Note: the PDK is modified. The flow below ran on IHP SG13G2 with a modified .lib file, in which the cells' delays, pin capacitances and power were randomly rescaled. The results are therefore not those of the original IHP SG13G2. The other PDK files (.lef, .gds, wire RC) are unchanged.

===== src/rtl/mem_pkg.sv =====
// Shared types and constants for the memory-stage load/store controller.
package mem_pkg;

    typedef enum logic [1:0] {
        IDLE,
        BEAT_LO,
        BEAT_HI,
        RESP
    } mem_state_t;

    localparam int BUS_W_DEFAULT  = 32;
    localparam int ALIGN_BITS     = 3;
    localparam int HI_WORD_OFFSET = 4;

endpackage


===== src/rtl/beat_timer.sv =====
// Per-beat ack wait counter; clears on beat entry and counts cycles without ack.
module beat_timer #(
    parameter int TIMEOUT = 16
) (
    input  logic clk,
    input  logic reset,
    input  logic clear,
    input  logic en,
    output logic expired
);

    localparam int CW = $clog2(TIMEOUT + 1);

    logic [CW-1:0] count;

    always_ff @(posedge clk or negedge reset) begin
        if (!reset) begin
            count <= '0;
        end else if (clear) begin
            count <= '0;
        end else if (en) begin
            count <= count + CW'(1);
        end
    end

    // High in the no-ack cycle whose increment brings the count to TIMEOUT.
    assign expired = en && (count == CW'(TIMEOUT - 1));

endmodule


===== src/rtl/mem_access_unit.sv =====
// Memory-stage load/store controller: one 64-bit access as two 32-bit bus beats.
//   state   | meaning
//   IDLE    | ready for a request
//   BEAT_LO | low word beat at addr
//   BEAT_HI | high word beat at addr+4
//   RESP    | one-cycle response pulse
module mem_access_unit
    import mem_pkg::*;
#(
    parameter int N       = 64,
    parameter int BUS_W   = BUS_W_DEFAULT,
    parameter int TIMEOUT = 16
) (
    input  logic             clk,
    input  logic             reset,
    input  logic             req_valid,
    output logic             req_ready,
    input  logic             memRead_M,
    input  logic             memWrite_M,
    input  logic [N-1:0]     addr_M,
    input  logic [N-1:0]     writeData_M,
    output logic             resp_valid,
    output logic             resp_err,
    output logic [N-1:0]     readData_M,
    output logic             bus_req,
    output logic             bus_we,
    output logic [N-1:0]     bus_addr,
    output logic [BUS_W-1:0] bus_wdata,
    input  logic             bus_ack,
    input  logic [BUS_W-1:0] bus_rdata
);

    mem_state_t       state;
    logic             is_load;
    logic [BUS_W-1:0] wdata_hi;
    logic [BUS_W-1:0] rdata_lo;
    logic             in_beat;
    logic             timer_clear;
    logic             timer_en;
    logic             timer_expired;

    assign req_ready   = (state == IDLE);
    assign in_beat     = (state == BEAT_LO) || (state == BEAT_HI);
    assign timer_clear = (state == IDLE) || ((state == BEAT_LO) && bus_ack);
    assign timer_en    = in_beat && !bus_ack;

    beat_timer #(.TIMEOUT(TIMEOUT)) u_beat_timer (
        .clk     (clk),
        .reset   (reset),
        .clear   (timer_clear),
        .en      (timer_en),
        .expired (timer_expired)
    );

    always_ff @(posedge clk or negedge reset) begin
        if (!reset) begin
            state      <= IDLE;
            is_load    <= 1'b0;
            wdata_hi   <= '0;
            rdata_lo   <= '0;
            resp_valid <= 1'b0;
            resp_err   <= 1'b0;
            readData_M <= '0;
            bus_req    <= 1'b0;
            bus_we     <= 1'b0;
            bus_addr   <= '0;
            bus_wdata  <= '0;
        end else begin
            resp_valid <= 1'b0;
            resp_err   <= 1'b0;
            case (state)
                IDLE: begin
                    if (req_valid) begin
                        is_load <= memRead_M && !memWrite_M;
                        if ((addr_M[ALIGN_BITS-1:0] != '0) || (memRead_M == memWrite_M)) begin
                            state      <= RESP;
                            resp_valid <= 1'b1;
                            resp_err   <= 1'b1;
                            if (memRead_M && !memWrite_M) readData_M <= '0;
                        end else begin
                            state     <= BEAT_LO;
                            bus_req   <= 1'b1;
                            bus_we    <= memWrite_M;
                            bus_addr  <= addr_M;
                            bus_wdata <= writeData_M[BUS_W-1:0];
                            wdata_hi  <= writeData_M[N-1:BUS_W];
                        end
                    end
                end
                BEAT_LO: begin
                    if (bus_ack) begin
                        state     <= BEAT_HI;
                        rdata_lo  <= bus_rdata;
                        bus_addr  <= bus_addr + N'(HI_WORD_OFFSET);
                        bus_wdata <= wdata_hi;
                    end else if (timer_expired) begin
                        state      <= RESP;
                        bus_req    <= 1'b0;
                        resp_valid <= 1'b1;
                        resp_err   <= 1'b1;
                        if (is_load) readData_M <= '0;
                    end
                end
                BEAT_HI: begin
                    if (bus_ack) begin
                        state      <= RESP;
                        bus_req    <= 1'b0;
                        resp_valid <= 1'b1;
                        if (is_load) readData_M <= {bus_rdata, rdata_lo};
                    end else if (timer_expired) begin
                        state      <= RESP;
                        bus_req    <= 1'b0;
                        resp_valid <= 1'b1;
                        resp_err   <= 1'b1;
                        if (is_load) readData_M <= '0;
                    end
                end
                RESP: begin
                    state <= IDLE;
                end
                default: begin
                    state   <= IDLE;
                    bus_req <= 1'b0;
                end
            endcase
        end
    end

endmodule


===== config.mk =====
export PLATFORM = ihp-sg13g2
export DESIGN_NAME = mem_access_unit
export DESIGN_NICKNAME = d
export VERILOG_FILES = /design/src/rtl/mem_pkg.sv /design/src/rtl/beat_timer.sv /design/src/rtl/mem_access_unit.sv
export SDC_FILE = /design/constraint.sdc
export NUM_CORES = 1
export LEC_CHECK = 0
export BUFFER_PORTS_ARGS = -buffer_cell sg13g2_buf_2
export CAP_MARGIN = 20
export CORE_MARGIN = 25
export CORE_UTILIZATION = 53
export DETAILED_ROUTE_END_ITERATION = 8
export HOLD_SLACK_MARGIN = 0.03
export LIB_FILES = /design/modified/sg13g2_stdcell_typ_1p20V_25C.lib
export PLACE_DENSITY = 0.9
export SKIP_LAST_GASP = 1
export SLEW_MARGIN = 20
export SYNTH_ARGS = -nofsm -noshare
export SYNTH_HDL_FRONTEND = slang
export SYNTH_HIERARCHICAL = 1
export SYNTH_SLANG_ARGS = --single-unit

===== constraint.sdc =====
create_clock -name clk -period 1.8 [get_ports clk]
set_input_delay 0.18 -clock clk [delete_from_list [all_inputs] [get_ports clk]]
set_output_delay 0.18 -clock clk [all_outputs]
set_load 0.02 [all_outputs]

===== ihp-sg13g2_excerpts/config.mk =====
# Excerpt of ihp-sg13g2/config.mk
# A value set with ?= is a default, which the design's own settings replace.
export DONT_USE_CELLS += \
sg13g2_lgcp_1 \
sg13g2_sighold \
sg13g2_slgcp_1 \
sg13g2_dfrbp_2
export IO_PLACER_V ?= Metal2
export IO_PLACER_H ?= Metal3
export CORE_MARGIN ?= 17.5
export PLACE_DENSITY ?= 0.65
export MIN_ROUTING_LAYER    ?= Metal2
export MAX_ROUTING_LAYER    ?= Metal5

===== ihp-sg13g2_excerpts/tech.lef =====
# Excerpt of ihp-sg13g2/lef/sg13g2_tech.lef
LAYER Metal2
  TYPE ROUTING ;
  DIRECTION VERTICAL ;
  PITCH 0.48 ;
  WIDTH 0.20 ;
END Metal2
LAYER Metal3
  TYPE ROUTING ;
  DIRECTION HORIZONTAL ;
  PITCH 0.42 ;
  WIDTH 0.20 ;
END Metal3
LAYER Metal4
  TYPE ROUTING ;
  DIRECTION VERTICAL ;
  PITCH 0.48 ;
  WIDTH 0.20 ;
END Metal4
LAYER Metal5
  TYPE ROUTING ;
  DIRECTION HORIZONTAL ;
  PITCH 0.42 ;
  WIDTH 0.20 ;
END Metal5
# Excerpt of ihp-sg13g2/lef/sg13g2_stdcell.lef
SITE CoreSite
  CLASS CORE ;
  SIZE 0.48 BY 3.78 ;
END CoreSite

===== ihp-sg13g2_excerpts/setRC.tcl =====
# Excerpt of ihp-sg13g2/setRC.tcl
# kohm/um and pF/um, for estimates until the routed wires are extracted.
set_layer_rc -layer Metal2 -resistance 2.53519E-03 -capacitance 1.69121E-04
set_layer_rc -layer Metal3 -resistance 1.54329E-03 -capacitance 1.82832E-04
set_layer_rc -layer Metal4 -resistance 6.31424E-04 -capacitance 1.66454E-04
set_layer_rc -layer Metal5 -resistance 6.84051E-04 -capacitance 8.57431E-05
set_wire_rc -signal -resistance 2.07259E-03 -capacitance 1.73072E-04
set_wire_rc -clock -resistance 2.48603E-03 -capacitance 1.44812E-04

===== ihp-sg13g2_excerpts/modified/cells.lib =====
/* modified .lib (not the original values) */
/* An excerpt, not the whole library; the values are the modified ones that the flow read. It holds,
   for a selection of cell families, the type with the most instances after synthesis of the first
   run. It also covers part of the worst setup path after synthesis of the first run. Delay tables
   are given for some arcs of that path, cut to the rows and columns near its slews and loads. Where
   several tables fit an arc's edges, the slowest sets its delay; tables that set no delay on this
   path are left out. The other tables are samples, cut to their first index points. Other cells,
   attributes and tables are omitted. */
/* /design/modified/sg13g2_stdcell_typ_1p20V_25C.lib (modified) */
library (sg13g2_stdcell_typ_1p20V_25C) {
  delay_model : table_lookup;
  capacitive_load_unit (1,pf);
  leakage_power_unit : "1pW";
  time_unit : "1ns";
  voltage_unit : "1V";
  nom_voltage : 1.2;
  power_lut_template (POWER_7x7ds1) {
    variable_1 : input_transition_time;
    variable_2 : total_output_net_capacitance;
  }
  lu_table_template (TIMING_DELAY_7x7ds1) {
    variable_1 : input_net_transition;
    variable_2 : total_output_net_capacitance;
  }
  power_lut_template (passive_POWER_7x1ds1) {
    variable_1 : input_transition_time;
  }
  cell (sg13g2_a22oi_1) {
    area : 10.8486;
    cell_leakage_power : 212.463;
    pin (Y) {
      direction : "output";
      function : "!((A1*A2)+(B1*B2))";
      timing () {
        related_pin : "B1";
        timing_sense : negative_unate;
        timing_type : combinational;
        when : "(A1 * !A2)";
        cell_fall (TIMING_DELAY_7x7ds1) {
          index_1 ("0.0186, 0.0966");
          index_2 ("0.001, 0.0234");
          values ( \
            "0.0200376, 0.0675867", \
            "0.0331877, 0.0865853" \
          );
        }
      }
      internal_power () {
        related_pin : "B2";
        rise_power (POWER_7x7ds1) {
          index_1 ("0.0186, 0.0966");
          index_2 ("0.001, 0.0234");
          values ( \
            "0.00261978, 0.00286716", \
            "0.00235169, 0.00263824" \
          );
        }
      }
    }
    pin (A1) {
      direction : "input";
      capacitance : 0.00375537;
    }
    pin (A2) {
      direction : "input";
      capacitance : 0.00374578;
    }
    pin (B1) {
      direction : "input";
      capacitance : 0.00367582;
    }
    pin (B2) {
      direction : "input";
      capacitance : 0.00364862;
    }
  }
  cell (sg13g2_and2_1) {
    area : 9.072;
    cell_leakage_power : 206.415;
    pin (X) {
      direction : "output";
      function : "(A*B)";
      timing () {
        related_pin : "A";
        timing_sense : positive_unate;
        timing_type : combinational;
        cell_rise (TIMING_DELAY_7x7ds1) {
          index_1 ("0.0186, 0.0966, 0.174");
          index_2 ("0.001, 0.0234, 0.039");
          values ( \
            "0.0417674, 0.0851017, 0.112635", \
            "0.0620469, 0.105994, 0.133479", \
            "0.0753549, 0.119823, 0.14745" \
          );
        }
      }
    }
    pin (A) {
      direction : "input";
      capacitance : 0.00259341;
    }
    pin (B) {
      direction : "input";
      capacitance : 0.00258684;
    }
  }
  cell (sg13g2_buf_1) {
    area : 7.2576;
    cell_leakage_power : 170.991;
    pin (X) {
      direction : "output";
      function : "A";
      timing () {
        related_pin : "A";
        timing_sense : positive_unate;
        timing_type : combinational;
        cell_fall (TIMING_DELAY_7x7ds1) {
          index_1 ("0.0186, 0.0966");
          index_2 ("0.001, 0.0234, 0.039");
          values ( \
            "0.0353079, 0.072287, 0.0956586", \
            "0.0572725, 0.0952311, 0.118647" \
          );
        }
      }
    }
    pin (A) {
      direction : "input";
      capacitance : 0.00219549;
    }
  }
  cell (sg13g2_dfrbpq_1) {
    area : 48.9888;
    cell_leakage_power : 423.728;
    pin (Q) {
      direction : "output";
      function : "IQ";
      timing () {
        related_pin : "CLK";
        timing_sense : non_unate;
        timing_type : rising_edge;
        cell_rise (TIMING_DELAY_7x7ds1) {
          index_1 ("0.0186, 0.0966");
          index_2 ("0.001, 0.0234, 0.039");
          values ( \
            "0.0937872, 0.132934, 0.158923", \
            "0.11633, 0.155821, 0.18188" \
          );
        }
      }
    }
    pin (CLK) {
      direction : "input";
      capacitance : 0.00332362;
      internal_power () {
        rise_power (passive_POWER_7x1ds1) {
          index_1 ("0.0186, 0.0966");
          values ( \
            "0.00872697, 0.0084218" \
          );
        }
      }
    }
    pin (D) {
      direction : "input";
      capacitance : 0.00170354;
    }
    pin (RESET_B) {
      direction : "input";
      capacitance : 0.00610399;
    }
    ff (IQ,IQN) {
      clear : "RESET_B'";
      clocked_on : "CLK";
      next_state : "D";
    }
  }
  cell (sg13g2_inv_1) {
    area : 5.4432;
    cell_leakage_power : 76.8639;
    pin (Y) {
      direction : "output";
      function : "!(A)";
      timing () {
        related_pin : "A";
        timing_sense : negative_unate;
        timing_type : combinational;
        cell_fall (TIMING_DELAY_7x7ds1) {
          index_1 ("0.0186, 0.0966");
          index_2 ("0.001, 0.0234");
          values ( \
            "0.0103396, 0.0375171", \
            "0.0206358, 0.061282" \
          );
        }
      }
    }
    pin (A) {
      direction : "input";
      capacitance : 0.00278143;
    }
  }
  cell (sg13g2_mux2_1) {
    area : 18.144;
    cell_leakage_power : 298.07;
    pin (X) {
      direction : "output";
      function : "(!S*A0)+(S*A1)";
      timing () {
        related_pin : "A0";
        timing_sense : positive_unate;
        timing_type : combinational;
        cell_rise (TIMING_DELAY_7x7ds1) {
          index_1 ("0.0186, 0.0966, 0.174");
          index_2 ("0.001, 0.0234");
          values ( \
            "0.0590995, 0.111927", \
            "0.0856657, 0.138743", \
            "0.103744, 0.157489" \
          );
        }
      }
      internal_power () {
        related_pin : "S";
        rise_power (POWER_7x7ds1) {
          index_1 ("0.0186, 0.0966, 0.174");
          index_2 ("0.001, 0.0234");
          values ( \
            "0.00998445, 0.0104031", \
            "0.00988397, 0.0102814", \
            "0.00984965, 0.0101692" \
          );
        }
      }
    }
    pin (A0) {
      direction : "input";
      capacitance : 0.00311422;
    }
    pin (A1) {
      direction : "input";
      capacitance : 0.00323076;
    }
    pin (S) {
      direction : "input";
      capacitance : 0.00565635;
    }
  }
  cell (sg13g2_nand2_1) {
    area : 7.2576;
    cell_leakage_power : 101.557;
    pin (Y) {
      direction : "output";
      function : "!(A*B)";
    }
    pin (A) {
      direction : "input";
      capacitance : 0.00230874;
    }
    pin (B) {
      direction : "input";
      capacitance : 0.0023825;
    }
  }
  cell (sg13g2_nand2b_1) {
    area : 9.072;
    pin (Y) {
      direction : "output";
      function : "!(!A_N*B)";
      timing () {
        related_pin : "B";
        timing_sense : negative_unate;
        timing_type : combinational;
        cell_fall (TIMING_DELAY_7x7ds1) {
          index_1 ("0.0186, 0.0966");
          index_2 ("0.001, 0.0234, 0.039");
          values ( \
            "0.0336913, 0.11793, 0.174851", \
            "0.0544405, 0.14949, 0.207234" \
          );
        }
      }
    }
    pin (A_N) {
      direction : "input";
      capacitance : 0.00179374;
    }
    pin (B) {
      direction : "input";
      capacitance : 0.0024203;
    }
  }
  cell (sg13g2_nor2_1) {
    area : 7.2576;
    cell_leakage_power : 132.678;
    pin (Y) {
      direction : "output";
      function : "!(A+B)";
      timing () {
        related_pin : "A";
        timing_sense : negative_unate;
        timing_type : combinational;
        cell_rise (TIMING_DELAY_7x7ds1) {
          index_1 ("0.0186, 0.0966");
          index_2 ("0.001, 0.0234");
          values ( \
            "0.0285246, 0.117584", \
            "0.0446152, 0.138747" \
          );
        }
      }
    }
    pin (A) {
      direction : "input";
      capacitance : 0.00258458;
    }
    pin (B) {
      direction : "input";
      capacitance : 0.0024812;
    }
  }
  cell (sg13g2_o21ai_1) {
    area : 9.072;
    cell_leakage_power : 93.7136;
    pin (Y) {
      direction : "output";
      function : "!((A1+A2)*B1)";
      timing () {
        related_pin : "B1";
        timing_sense : negative_unate;
        timing_type : combinational;
        when : "(!A1 * A2)";
        cell_rise (TIMING_DELAY_7x7ds1) {
          index_1 ("0.0186, 0.0966, 0.174");
          index_2 ("0.001, 0.0234");
          values ( \
            "0.0159889, 0.0633564", \
            "0.0304951, 0.0898262", \
            "0.0381325, 0.111905" \
          );
        }
      }
    }
    pin (A1) {
      direction : "input";
      capacitance : 0.00360756;
    }
    pin (A2) {
      direction : "input";
      capacitance : 0.00357444;
    }
    pin (B1) {
      direction : "input";
      capacitance : 0.0034343;
    }
  }
  cell (sg13g2_or2_1) {
    area : 9.072;
    cell_leakage_power : 116.044;
    pin (X) {
      direction : "output";
      function : "(A+B)";
      timing () {
        related_pin : "B";
        timing_sense : positive_unate;
        timing_type : combinational;
        cell_rise (TIMING_DELAY_7x7ds1) {
          index_1 ("0.0186, 0.0966, 0.174");
          index_2 ("0.001, 0.0234");
          values ( \
            "0.0307925, 0.0695114", \
            "0.0509551, 0.0900853", \
            "0.0635979, 0.103225" \
          );
        }
      }
    }
    pin (A) {
      direction : "input";
      capacitance : 0.00214781;
    }
    pin (B) {
      direction : "input";
      capacitance : 0.00199849;
    }
  }
  cell (sg13g2_xor2_1) {
    area : 14.5152;
    cell_leakage_power : 249.503;
    pin (X) {
      direction : "output";
      function : "(A^B)";
      timing () {
        related_pin : "A";
        timing_sense : non_unate;
        timing_type : combinational;
        cell_rise (TIMING_DELAY_7x7ds1) {
          index_1 ("0.0186, 0.0966, 0.174");
          index_2 ("0.001, 0.0234, 0.039");
          values ( \
            "0.0393466, 0.127747, 0.188292", \
            "0.0585175, 0.149924, 0.210666", \
            "0.0702495, 0.168592, 0.229843" \
          );
        }
      }
    }
    pin (A) {
      direction : "input";
      capacitance : 0.00660706;
    }
    pin (B) {
      direction : "input";
      capacitance : 0.00590595;
    }
  }
}

The following results are with the modified .lib, not the original.
## Cells and area after synthesis of the first run, for the excerpt's cell types

Instances and area:

| library cell | count | total area (sq um) |
|---|---|---|
| dfrbpq_1 | 236 | 11561.4 |
| mux2_1 | 134 | 2431.3 |
| inv_1 | 98 | 533.4 |
| a22oi_1 | 90 | 976.4 |
| buf_1 | 72 | 522.5 |
| o21ai_1 | 71 | 644.1 |
| nor2_1 | 55 | 399.2 |
| nand2_1 | 47 | 341.1 |
| and2_1 | 15 | 136.1 |
| nand2b_1 | 11 | 99.8 |
| or2_1 | 7 | 63.5 |
| xor2_1 | 3 | 43.5 |
| other types (18) | 236 | 2523.8 |
| all cells | 1075 | 20276.1 |

## Slew, load and delay along the worst setup path after synthesis of the first run

Ideal clock, no wire load.

- Kind: reg-to-reg
- Launch clock arrival: 0.0000 ns

Arcs:

| library cell | timing arc | edges | input transition (ns) | fanout | output load (pF) | cell delay (ns) | output arrival (ns) |
|---|---|---|---|---|---|---|---|
| dfrbpq_1 | CLK to Q | rise to rise | 0.0000 | 2 | 0.0042 | 0.0940 | 0.0940 |
| buf_1 | A to X | rise to rise | 0.0176 | 10 | 0.0299 | 0.0892 | 0.1832 |
| nand2b_1 | B to Y | rise to fall | 0.0871 | 1 | 0.0022 | 0.0568 | 0.2400 |
| buf_1 | A to X | fall to fall | 0.0312 | 10 | 0.0230 | 0.0753 | 0.3152 |
| buf_1 | A to X | fall to fall | 0.0527 | 10 | 0.0285 | 0.0900 | 0.4052 |
| a21oi_1 | A1 to Y | fall to rise | 0.0638 | 5 | 0.0158 | 0.0773 | 0.4825 |
| nand4_1 | D to Y | rise to fall | 0.0807 | 3 | 0.0112 | 0.1654 | 0.6478 |
| or3_1 | C to X | fall to fall | 0.1413 | 2 | 0.0064 | 0.1021 | 0.7499 |
| inv_1 | A to Y | fall to rise | 0.0272 | 4 | 0.0106 | 0.0267 | 0.7766 |
| or2_1 | B to X | rise to rise | 0.0270 | 1 | 0.0022 | 0.0351 | 0.8117 |
| buf_1 | A to X | rise to rise | 0.0129 | 5 | 0.0150 | 0.0592 | 0.8709 |
| nand3_1 | C to Y | rise to fall | 0.0472 | 1 | 0.0033 | 0.0720 | 0.9430 |
| o21ai_1 | B1 to Y | fall to rise | 0.0515 | 1 | 0.0038 | 0.0288 | 0.9717 |
| a22oi_1 | B1 to Y | rise to fall | 0.0468 | 1 | 0.0022 | 0.0274 | 0.9991 |
| buf_1 | A to X | fall to fall | 0.0235 | 10 | 0.0277 | 0.0802 | 1.0793 |
| buf_1 | A to X | fall to fall | 0.0622 | 10 | 0.0368 | 0.1052 | 1.1846 |
| a22oi_1 | A2 to Y | fall to rise | 0.0804 | 1 | 0.0028 | 0.0490 | 1.2336 |
| inv_1 | A to Y | rise to fall | 0.0368 | 1 | 0.0017 | 0.0137 | 1.2473 |

- Arrival time: 1.2473 ns
- Data required time: 1.7319 ns
- Setup slack: 0.4846 ns

The following results are with the modified .lib, not the original.
==> key figures, run 1 <==
Status
  – Outcome: completed

Final layout
  – Area delta synth->final: 24.62%
  – Filler Cells Inserted: 1683
  – Register Area: 11560 µm²
  – Area occupied by multi-input gates: 7454 µm²
  – Diode count: 0
  – Nets@finish: 1657
  – Share of cells above drive strength 1: 26.14%

CTS
  – Clk pin slew, worst setup/hold paths: 20 ps
  – Hold-fix buffers, CTS: 0
  – H-tree levels: 3
  – Post-CTS setup buffers: 0
  – Inserted Clock Buffers: 39
  – TritonCTS Sinks: between 200 and 250
  – Worst skew pair latency: 180 ps
  – Clock Tree Root: buf_8
  – CTS tree: built
  – Post_cts resized: 0
  – Max Buffers Root-to-Sink: 3

Critical path
  – CP required: 1910 ps
  – CP startpoint kind: flip-flop
  – CP arrival: 1550 ps
  – CP Class: reg -> reg
  – Critical Path, Cell by Cell: buf_1 -> inv_1 -> nand2_1 -> a21oi_1 -> nand4_1 -> or3_1 -> inv_1 -> or2_1 -> nand3_1 -> o21ai_1 -> a22oi_1 -> buf_1 -> buf_1 -> a22oi_1 -> inv_1
  – Largest delay contributor family on the critical path: simple AND/OR/NAND/NOR gates
  – Reg2Reg Depth: 15
  – CP max stage delay: about 200 ps
  – Stages on the worst setup path: 15
  – CP Buf/Inv Count: 6
  – Critical-path top delay cell: nand4_1
  – Critical Path End Type: flip-flop
  – Critical path peak fanout: 8
  – Reg2reg setup slack: approximately 360 ps

Routing
  – Initial DRC Count: 622
  – Routed WL: 52270 µm
  – # DRC: 0
  – Uppermost layer routed: Metal5
  – Vias per cell: 6.599
  – Wirelength per Cell: 35.03 µm
  – Metal4 WL: 2365 µm
  – Antenna Nets Post-Route: 0
  – Metal3 routed WL: between 20000 and 25000 µm
  – DRT Pass-1 Iters: 5
  – Wl on Metal2: 27970 µm
  – Via count: 9845

Global routing
  – First-pass GRT wire length: 76880 µm
  – Vias in the first global route: 9904
  – GRT Resource Usage Total: 10.98%
  – Pin count of the biggest net entering global routing: 9
  – Antenna violations before repair: 0
  – Grt total ovfl: 0

Pwr
  – Peak VDD IR: 11.82 mV
  – Register share of total power: 48.0%
  – Pwr Density: 761.0 nW/µm²
  – Power share of the combinational group: 30.9%
  – Overall power: between 15 and 20 mW
  – Clock network power share: 21.1%
  – NetSw: 6.306 mW
  – Int Pwr: between 10 and 15 mW
  – Leakage power: 1400 nW
  – Switching share of power: 32.79%

Logic synthesis
  – Synth warn: 4
  – #FFs+latches synth: 236
  – Synth unique cells: 30
  – Share of the synthesized area in the top cell type: 57.02%
  – Synthesized area per cell: 18.86 µm²
  – Cell Area, Synth: roughly 20000 µm²
  – Register area share after synthesis: 57.02%
  – Syn Inst Count: 1075
  – Dominant cell type by area after synthesis: dfrbpq_1
  – Syn nets: 1241
  – Largest cells by area after synthesis: dfrbpq_1 57%, mux2_1 12%, a22oi_1 4.8%, o21ai_1 3.2%, inv_1 2.6%

Timing
  – Rel. slew slack: 85.69%
  – Tmin final: between 1000 and 1500 ps
  – Final hold vios: 0
  – RSZ-0062 raised after global routing: false
  – Max-slew violations: 0
  – Worst Hold Slack: 102.7 ps
  – Clock skew: between 5 and 6 ps
  – Worst-margin pin slew: 358.7 ps
  – Fin Setup TNS: 0 ps
  – Final Cycle Share: 79.82%
  – Max-fanout violation count: 0
  – Slack of the critical path: around 360 ps
  – Max Clock Freq: between 600 and 700 MHz
  – Finish-stage setup viols: 0

Placed design
  – HPWL after DPL: 42040 µm
  – RD Place Congestion: between 0.5 and 0.6
  – Pre-CTS WS: 411.7 ps
  – Port Buffer Count: 330

Floorplanning
  – I/O pins: 331
  – Initial core utilization: 53.98%
  – Num tapcells: 0
  – Die height: about 250 µm
  – Die Area: 60320 µm²
  – Chip width: 245.6 µm
  – Core area: around 38000 µm²
  – # rows: 51

Flow run
  – Max Cap Viol: 0

Hold path
  – Tightest Hold Check Type: in -> reg
  – Worst hold path depth: 3
-- worst reg2reg max path, stage delays in order, from the launching register on --
cell      delay (ps)
dfrbpq_1         120
buf_1             80
inv_1             70
nand2_1           60
a21oi_1           90
nand4_1          200
or3_1            110
inv_1             30
or2_1             70
nand3_1           80
o21ai_1           30
a22oi_1          100
buf_1            120
buf_1            110
a22oi_1           60
inv_1             20
-- registers in the layout (all words and copies together), names as in the netlist, 2 cells and up --
signal / cells
readData_M: 64
rdata_lo: 32
u_beat_timer/count: 5
state: 2
bus_wdata: 32
bus_addr: 64
wdata_hi: 32
-- placed cells by master, fill, tap and decap left out, types with 33 or more instances in the layout --
cell	instances
a21oi_1	50
inv_1	98
nand3_1	35
nor2_1	55
o21ai_1	71
buf_2	344
mux2_1	134
nand2_1	47
buf_1	120
dfrbpq_1	236
buf_16	33
a22oi_1	90
-- final cells by class --
class	instances	area share, %
flip-flops and latches	236	45.75
multi-input cells	651	29.49
repair buffers	465	15.89
clock buffers	42	6.763
inverters	98	2.111
-- per-stage QoR --
| step | area [µm²] | instances | utilization, % |
|---|---|---|---|
| final | 25270 | 1492 | 67.27 |
| after global routing | 25270 | 1492 | 67.27 |
| after CTS | 25270 | 1492 | 67.27 |
| after detailed placement | 23560 | 1450 | 62.72 |
| after global placement | 23560 | 1450 | 62.72 |
| after floorplan | 20280 | 1075 | - |
-- kinds of logic (layout without fill, tap and decap cells) --
kind of cell	Yosys count	count (layout)	synth area share, %
XOR/XNOR	5	5	0.3579
multiplexers	134	134	11.99
flip-flops	236	236	57.02
buffers and inverters	188	605	6.237
AND/OR/NAND/NOR	278	278	12.63
AO/OA/AOI/OAI	234	234	11.77
-- metal layers --
metal,up-vias,GRT usage [%]
Metal1,4825,-
Metal2,4624,28.46
Metal3,392,16.42
Metal4,4,0.3320
Metal5,-,0
-- power by group through the flow --
stage / Clock, mW / Combinational (mW) / Sequential, mW
4_1_cts: 4.08 / 5.94 / 9.21
3_5_place_dp: 0 / 5.88 / 9.22
3_3_place_gp: 0 / 5.69 / 9.13
6_report: 4.06 / 5.94 / 9.23
5_1_grt: 4.27 / 6.43 / 9.41
2_1_floorplan: 0 / 2.96 / 9.69
-- synth_stat cells --
cell / instances
nand2_1: 47
buf_1: 72
a21oi_1: 50
a221oi_1: 11
buf_2: 13
o21ai_1: 71
and3_1: 7
or3_1: 2
or4_1: 3
or2_1: 7
nand2b_1: 11
nor4_1: 13
and2_1: 15
nor3_1: 32
a21o_1: 12
buf_4: 3
and4_1: 12
xor2_1: 3
nor2_1: 55
nand4_1: 29
nor2b_1: 7
mux2_1: 134
nor3_2: 1
a22oi_1: 90
dfrbpq_1: 236
xnor2_1: 2
buf_8: 2
inv_1: 98
nand3_1: 35
nor4_2: 2
-- path summary, 6_finish.rpt --
kind | to | from
min in group asynchronous | bus_addr[36] | reset
min reg2reg | readData_M[9] | rdata_lo[9]
max | readData_M[16] | state[0]
min | readData_M[46] | bus_rdata[14]
max reg2reg | readData_M[16] | state[0]
max in group asynchronous | readData_M[22] | reset
Note: power is estimated with default switching activity, not from simulation.
==> run 2: changes to the inputs <==
- ABC_AREA: unset -> 1
- CORE_UTILIZATION: 53 -> 54
- PLACE_DENSITY: 0.9 -> 0.91
- clock period: 1.8 -> 1.5 ns (I/O delays scaled with it)
The following results are with the modified .lib, not the original.
==> run 2 against run 1 <==
The flow now finishes with violations (negative setup slack). First-iteration DRC count rose by 60%. Final cell count increased by 20%. Synthesized cell count is 22% higher. Critical path depth increased by 7. Maximum frequency shrank 13%. Worst hold slack worse by 34 ps. Combinational power up 20%. Routed wire length up 2.7%. Global-route usage rose by 0.33 points. Critical endpoint is now bus_addr[63].
==> key figures, run 2 <==
Status
  – Outcome: complete, but fails checks
  – Failing checks: negative setup slack

Logic synthesis
  – Register area share after synthesis: 56.27%
  – Dominant cell type by area after synthesis: dfrbpq_1
  – #FFs+latches synth: 236
  – Commonest cells post-synth: 276 x inv_1, 236 x dfrbpq_1, 194 x a21oi_1
  – Share of the synthesized area in the top cell type: between 50% and 60%
  – Largest cells by area after synthesis: dfrbpq_1 56%, a21oi_1 8.6%, inv_1 7.3%, nor2_1 5.2%, a22oi_1 4.0%
  – Synth warn: 4
  – Synth unique cells: 31
  – Cell Area, Synth: 20550 µm²
  – Top-count cell post-synth: inv_1
  – Syn Inst Count: 1310
  – Synthesized area per cell: 15.69 µm²
  – Syn nets: 1476
  – Top FF cell, synth: dfrbpq_1

Critical path
  – CP max stage delay: 150 ps
  – Reg2Reg Depth: 22
  – CP arrival: 1770 ps
  – Critical Path, Cell by Cell: nand2_2 -> nor3_2 -> nand3_1 -> buf_2 -> nor4_2 -> nand3_1 -> buf_1 -> nor4_2 -> nand3_1 -> nor4_2 -> nand3_1 -> buf_2 -> nor4_2 -> buf_2 -> nand3_1 -> buf_1 -> nor3_2 -> nor2_2 -> inv_1 -> nand2_2 -> a21oi_1 -> inv_1
  – Origin of the critical flop-to-flop path: bus_addr[3]
  – CP Buf/Inv Count: 7
  – Critical Path End Type: flip-flop
  – Largest delay contributor family on the critical path: simple AND/OR/NAND/NOR gates
  – Reg2reg setup slack: -150 ps
  – CP startpoint kind: flip-flop
  – CP required: approximately 1600 ps
  – Critical path peak fanout: 4
  – Critical-path top delay cell: nand3_1
  – FF-to-FF End: bus_addr[63]
  – CP Class: reg -> reg
  – Most numerous cell on the critical path: nand3_1

Floorplanning
  – # rows: 51
  – I/O pins: 331
  – Core area: 37480 µm²
  – Chip width: 245.1 µm
  – Num tapcells: 0
  – Die height: 245.1 µm
  – Initial core utilization: 54.83%
  – Die Area: 60060 µm²

Timing
  – Worst-margin pin slew: around 240 ps
  – Rel. slew slack: about nine tenths
  – Final Cycle Share: 110.0%
  – Finish-stage setup viols: 23
  – Max Clock Freq: 606.2 MHz
  – RSZ-0062 raised after global routing: true
  – Slack of the critical path: -149.5 ps
  – Fin Setup TNS: -1937 ps
  – Max-slew violations: 0
  – Final hold vios: 0
  – Clock skew: 6.079 ps
  – Tmin final: 1650 ps
  – Max-fanout violation count: 0

Final layout
  – Commonest non-fill, non-tap cell in the layout: buf_2
  – Area delta synth->final: 27.10%
  – Largest registers: bus_addr (64), readData_M (64)
  – Area occupied by multi-input gates: 6955 µm²
  – Post-route cell area: about 26000 µm²
  – Filler Cells Inserted: around 1600
  – Nets@finish: 1954
  – Register Area: 11570 µm²
  – Share of cells above drive strength 1: 24.37%
  – Commonest cells after routing, fill and taps aside: 348 x buf_2, 275 x inv_1, 234 x dfrbpq_1
  – Diode count: 0

Pwr
  – Overall power: 22.63 mW
  – Peak VDD IR: ~37 mV
  – Leakage power: 1337 nW
  – Pwr Density: 866.4 nW/µm²

Hold path
  – Hold Startpoint: writeData_M[62]
  – Worst hold path depth: 3
  – Hold Path End: wdata_hi[30]
  – Tightest Hold Check Type: in -> reg

Global routing
  – First-pass GRT wire length: 79470 µm
  – Antenna violations before repair: 0
  – Grt total ovfl: 0
  – GR Util Metal3: 16.66%
  – Metal2 Track Usage GR: between 20% and 30%
  – Pin count of the biggest net entering global routing: 9
  – Vias in the first global route: 10710
  – GR Metal4 Demand/Resource: less than 1%
  – GRT Resource Usage Total: a little under an eighth
  – Busiest grt layer: Metal2

Routing
  – DRT Pass-1 Iters: 5
  – Via count: 11020
  – # DRC: 0
  – Initial DRC Count: 997
  – Vias per cell: a little over 6
  – Antenna Nets Post-Route: 0
  – Routed WL: around 54000 µm
  – Wirelength per Cell: 30.00 µm

CTS
  – Inserted Clock Buffers: 39
  – CTS tree: built
  – TritonCTS Sinks: 236
  – H-tree levels: 3
  – Clock Tree Root: buf_8
  – Clk pin slew, worst setup/hold paths: 20 ps
  – Worst skew pair latency: 190 ps
  – Max Buffers Root-to-Sink: 3

Placed design
  – HPWL after DPL: 41520 µm
  – Placement Cell Area: 24030 µm²
  – RD Place Congestion: 0.5850
  – Port Buffer Count: 330

Flow run
  – Max Cap Viol: 0
-- run 2: changes by cell type after synthesis, moves of 19 or more --
cell     before  now
nand3_1      35   16
mux2_1      134   32
a21oi_1      50  194
nand4_1      29    3
nor2_1       55  148
inv_1        98  276
nand2_1      47   77
-- run 2: worst max path at each step --
stage,from,end,slack (ps),cells after the start
2_1_floorplan,bus_addr[3],bus_addr[58],-170,19
3_3_place_gp,bus_addr[3],bus_addr[58],30,16
3_5_place_dp,bus_addr[3],bus_addr[58],-50,16
4_1_cts,bus_addr[3],bus_addr[58],0.6,18
5_1_grt,bus_addr[3],bus_addr[63],-250,22
6_report,bus_addr[3],bus_addr[63],-150,22
-- run 2: worst reg2reg max path: stages (launching register included) --
cell      delay [ps]
dfrbpq_2         110
nand2_2           50
nor3_2            50
nand3_1           70
buf_2             60
nor4_2            70
nand3_1          150
buf_1             70
nor4_2            80
nand3_1          110
nor4_2           110
nand3_1           90
buf_2             70
nor4_2            50
buf_2             70
nand3_1           90
buf_1             60
nor3_2            70
nor2_2            30
inv_1             20
nand2_2           40
a21oi_1           30
inv_1             10
-- run 2: per-stage QoR --
stage | setup WS, ps | hold slack (ps) | instances | util, %
2_1_floorplan | -174.3 | 165.0 | 1310 | -
3_3_place_gp | 30.38 | 160.1 | 1715 | 64.12
3_5_place_dp | -49.70 | 161.8 | 1715 | 64.12
4_1_cts | 0.6053 | 47.78 | 1782 | 69.21
5_1_grt | -247.2 | 39.87 | 1789 | 69.69
6_report | -149.5 | 68.90 | 1789 | 69.69
-- run 2: kinds of logic after synthesis --
| kind of cell | after synthesis | synth area share (%) |
|---|---|---|
| xor+xnor | 24 | 1.695 |
| buf+inv | 354 | 10.49 |
| mux | 32 | 2.826 |
| simple gates | 327 | 13.11 |
| flops | 236 | 56.27 |
| compound gates | 337 | 15.61 |
-- run 2: area by class of cell --
| class | count | share of cell area [%] |
|---|---|---|
| clock buffer | 42 | 6.544 |
| sequential | 236 | 44.28 |
| inverter | 276 | 5.759 |
| multi-input combinational | 720 | 26.63 |
| timing repair buffer | 515 | 16.79 |
-- run 2: metal layers --
layer	share of wire [%]	wire, µm	vias up
Metal5	0.045	24	-
Metal4	7.0	3745	6
Metal3	41	22130	558
Metal2	52	27770	5113
Metal1	-	-	5345
-- run 2: what timing repair did --
item,in CTS,in global routing
endpoints found under the setup margin,14,37
setup buffers,25,19
hold buffers,0,0
cloned,0,0
pin swaps,4,11
gates resized for setup,1,28
-- run 2: report_power, final --
part / total, mW / internal, mW / switching (mW)
combinational: 7.15 / 2.34 / 4.81
clock: 4.90 / 2.92 / 1.98
sequential: 10.6 / 9.43 / 1.15
total: 22.6 / 14.7 / 7.94
==> run 3: changes to the inputs <==
--- a/config.mk
+++ b/config.mk
@@ -12,2 +12,3 @@
 export CORE_UTILIZATION = 54
+export CTS_CLUSTER_DIAMETER = 40
 export DETAILED_ROUTE_END_ITERATION = 8
--- a/constraint.sdc
+++ b/constraint.sdc
@@ -3,2 +3,2 @@
 set_output_delay 0.15 -clock clk [all_outputs]
-set_load 0.02 [all_outputs]
+set_load 0.005 [all_outputs]
The following results are with the modified .lib, not the original.
==> run 3 against run 2 <==
The run still ends with negative setup slack unresolved. First-iteration DRC count up 8.1%. Final area is 5.1% higher. Utilization is 3.6 points higher. Global-route usage grew 0.18 points. Clock skew increased by 1.4 ps. Worst hold slack got worse by 13 ps. Non-clock buffer count stayed put. Largest power group unchanged. Highest routed layer unchanged.
==> key figures, run 3 (synthesis gave the netlist of run 2 again) <==
Timing
  – Slack of the critical path: -101.5 ps
  – Max-fanout violation count: 0
  – Max Clock Freq: 624.4 MHz
  – Worst-margin pin slew: between 200 and 250 ps
  – Fin Setup TNS: -1242 ps
  – Finish-stage setup viols: 20
  – Max-slew violations: 0
  – Final Cycle Share: 106.8%
  – Rel. slew slack: 90.12%
  – Final hold vios: 0
  – Tmin final: 1601 ps
  – RSZ-0062 raised after global routing: true
  – Worst Hold Slack: 56.22 ps
  – Clock skew: 7.460 ps

CTS
  – Clk pin slew, worst setup/hold paths: 20 ps
  – Worst skew pair latency: 200 ps
  – TritonCTS Sinks: 236
  – CTS tree: built
  – Clock Tree Root: buf_8
  – H-tree levels: 3
  – Inserted Clock Buffers: 50
  – Max Buffers Root-to-Sink: 3

Floorplanning
  – Die Area: 60060 µm²
  – Chip width: 245.1 µm
  – Die height: 245.1 µm
  – # rows: 51
  – Core area: 37480 µm²
  – Num tapcells: 0
  – I/O pins: 331
  – Initial core utilization: 54.83%

Final layout
  – Area occupied by multi-input gates: about 7000 µm²
  – Final Non-Filler Cells: 1832
  – Nets@finish: about 2000
  – Commonest cells after routing, fill and taps aside: 351 x buf_2, 275 x inv_1, 234 x dfrbpq_1
  – Commonest non-fill, non-tap cell in the layout: buf_2
  – Share of cells above drive strength 1: 26.42%
  – Register Area: 11570 µm²
  – Filler Cells Inserted: about 1500
  – Area delta synth->final: 33.63%
  – Diode count: 0
  – Largest registers: bus_addr (64), readData_M (64)

Hold path
  – Hold Path End: wdata_hi[14]
  – Hold Startpoint: writeData_M[46]
  – Worst hold path depth: 3
  – Tightest Hold Check Type: in -> reg

Critical path
  – Critical path peak fanout: 4
  – CP required: ~1600 ps
  – CP startpoint kind: flip-flop
  – Reg2reg setup slack: -100 ps
  – FF-to-FF End: bus_addr[51]
  – CP Class: reg -> reg
  – Critical Path End Type: flip-flop
  – Reg2Reg Depth: 20
  – CP arrival: 1720 ps
  – Origin of the critical flop-to-flop path: bus_addr[3]

Routing
  – Initial DRC Count: 1078
  – Routed WL: 55710 µm
  – DRT Pass-1 Iters: 5
  – Antenna Nets Post-Route: 0
  – Via count: 11320
  – Vias per cell: 6.181
  – Wirelength per Cell: 30.41 µm
  – # DRC: 0

Global routing
  – Antenna violations before repair: 0
  – GRT Resource Usage Total: a little under an eighth
  – Grt total ovfl: 0
  – Vias in the first global route: 10850
  – Pin count of the biggest net entering global routing: 9
  – First-pass GRT wire length: ~80000 µm

Status
  – Outcome: complete, but fails checks
  – Failing checks: negative setup slack

Placed design
  – Port Buffer Count: 330
  – Placed insts: about 1700
  – HPWL after DPL: 41810 µm
  – RD Place Congestion: 0.5835

Pwr
  – Pwr Density: 890.9 nW/µm²
  – Leakage power: 1272 nW
  – Peak VDD IR: 9.524 mV

Flow run
  – Max Cap Viol: 0
==> run 3: cell types whose count changed in the layout (fill, tap and decap cells not counted), moves of 4 or more <==
| cell | before | now |
|---|---|---|
| buf_8 | 10 | 19 |
| buf_1 | 166 | 158 |
| inv_4 | 0 | 4 |
| buf_16 | 33 | 52 |
| buf_4 | 0 | 13 |
| nor2_1 | 142 | 146 |
| nor2_2 | 10 | 6 |
==> run 3: what timing repair did <==
item | 4_1_cts | 5_1_grt
endpoints found under the setup margin | 17 | 27
hold endpoints to repair | 0 | 2
setup buffers | 16 | 19
pin swaps | 10 | 16
resized for setup | 7 | 27
hold buffers | 0 | 2
==> run 3: routing by layer <==
metal / up-vias / part of all wire, % / wire length (µm) / track usage (%)
Metal1: 5405 / - / - / -
Metal4: 6 / 6.6 / 3666 / 0.4107
Metal5: - / 0.034 / 19 / 0
Metal2: 5304 / 54 / 29860 / 30.80
Metal3: 609 / 40 / 22170 / 16.34
==> run 3: critical path, stage by stage, from the launching register on <==
cell and delay [ps]:
dfrbpq_2 110, nand2_2 50, nor3_2 60, nand3_1 100
nor4_2 90, nand3_1 130, nor4_2 90, nand3_1 120
nor4_2 100, nand3_1 90, buf_2 70, nor4_2 110
buf_1 70, buf_2 50, nand2_2 50, buf_1 50
inv_2 20, nor2_1 20, nor3_2 60, a21oi_1 20
o21ai_1 50
==> run 3: area by class of cell <==
cell class,instances,area share [%]
Clock inverter,5,0.2246
Clock buffer,80,10.63
Sequential cell,236,42.11
Timing Repair Buffer,515,16.17
Inverter,276,5.477
Multi-Input combinational cell,720,25.38
==> run 3: worst max-delay path by stage <==
stage / slack, ps / from / to / cells past startpoint
2_1_floorplan: -160 / bus_addr[3] / bus_addr[62] / 20
3_3_place_gp: 20 / bus_addr[3] / bus_addr[62] / 18
3_5_place_dp: -110 / bus_addr[3] / bus_addr[59] / 18
4_1_cts: -40 / bus_addr[3] / bus_addr[59] / 19
5_1_grt: -250 / bus_addr[3] / bus_addr[53] / 20
6_report: -100 / bus_addr[3] / bus_addr[51] / 20
==> run 3: through the flow <==
| stage | utilization (%) | area (µm²) | total power, mW | setup WS, ps |
|---|---|---|---|---|
| 2_1_floorplan | - | 20560 | 13.82 | -160.3 |
| 3_3_place_gp | 64.17 | 24050 | 16.30 | 23.03 |
| 3_5_place_dp | 64.17 | 24050 | 16.69 | -105.1 |
| 4_1_cts | 72.50 | 27170 | 24.29 | -39.21 |
| 5_1_grt | 73.28 | 27460 | 25.65 | -254.7 |
| 6_report | 73.28 | 27460 | 24.47 | -101.5 |
==> run 3: power by group <==
group | internal (mW) | total (mW) | switching (mW)
Sequential | 9.43 | 10.6 | 1.13
Clock | 4.93 | 7.42 | 2.50
Combinational | 2.35 | 6.49 | 4.14
Total | 16.7 | 24.5 | 7.76
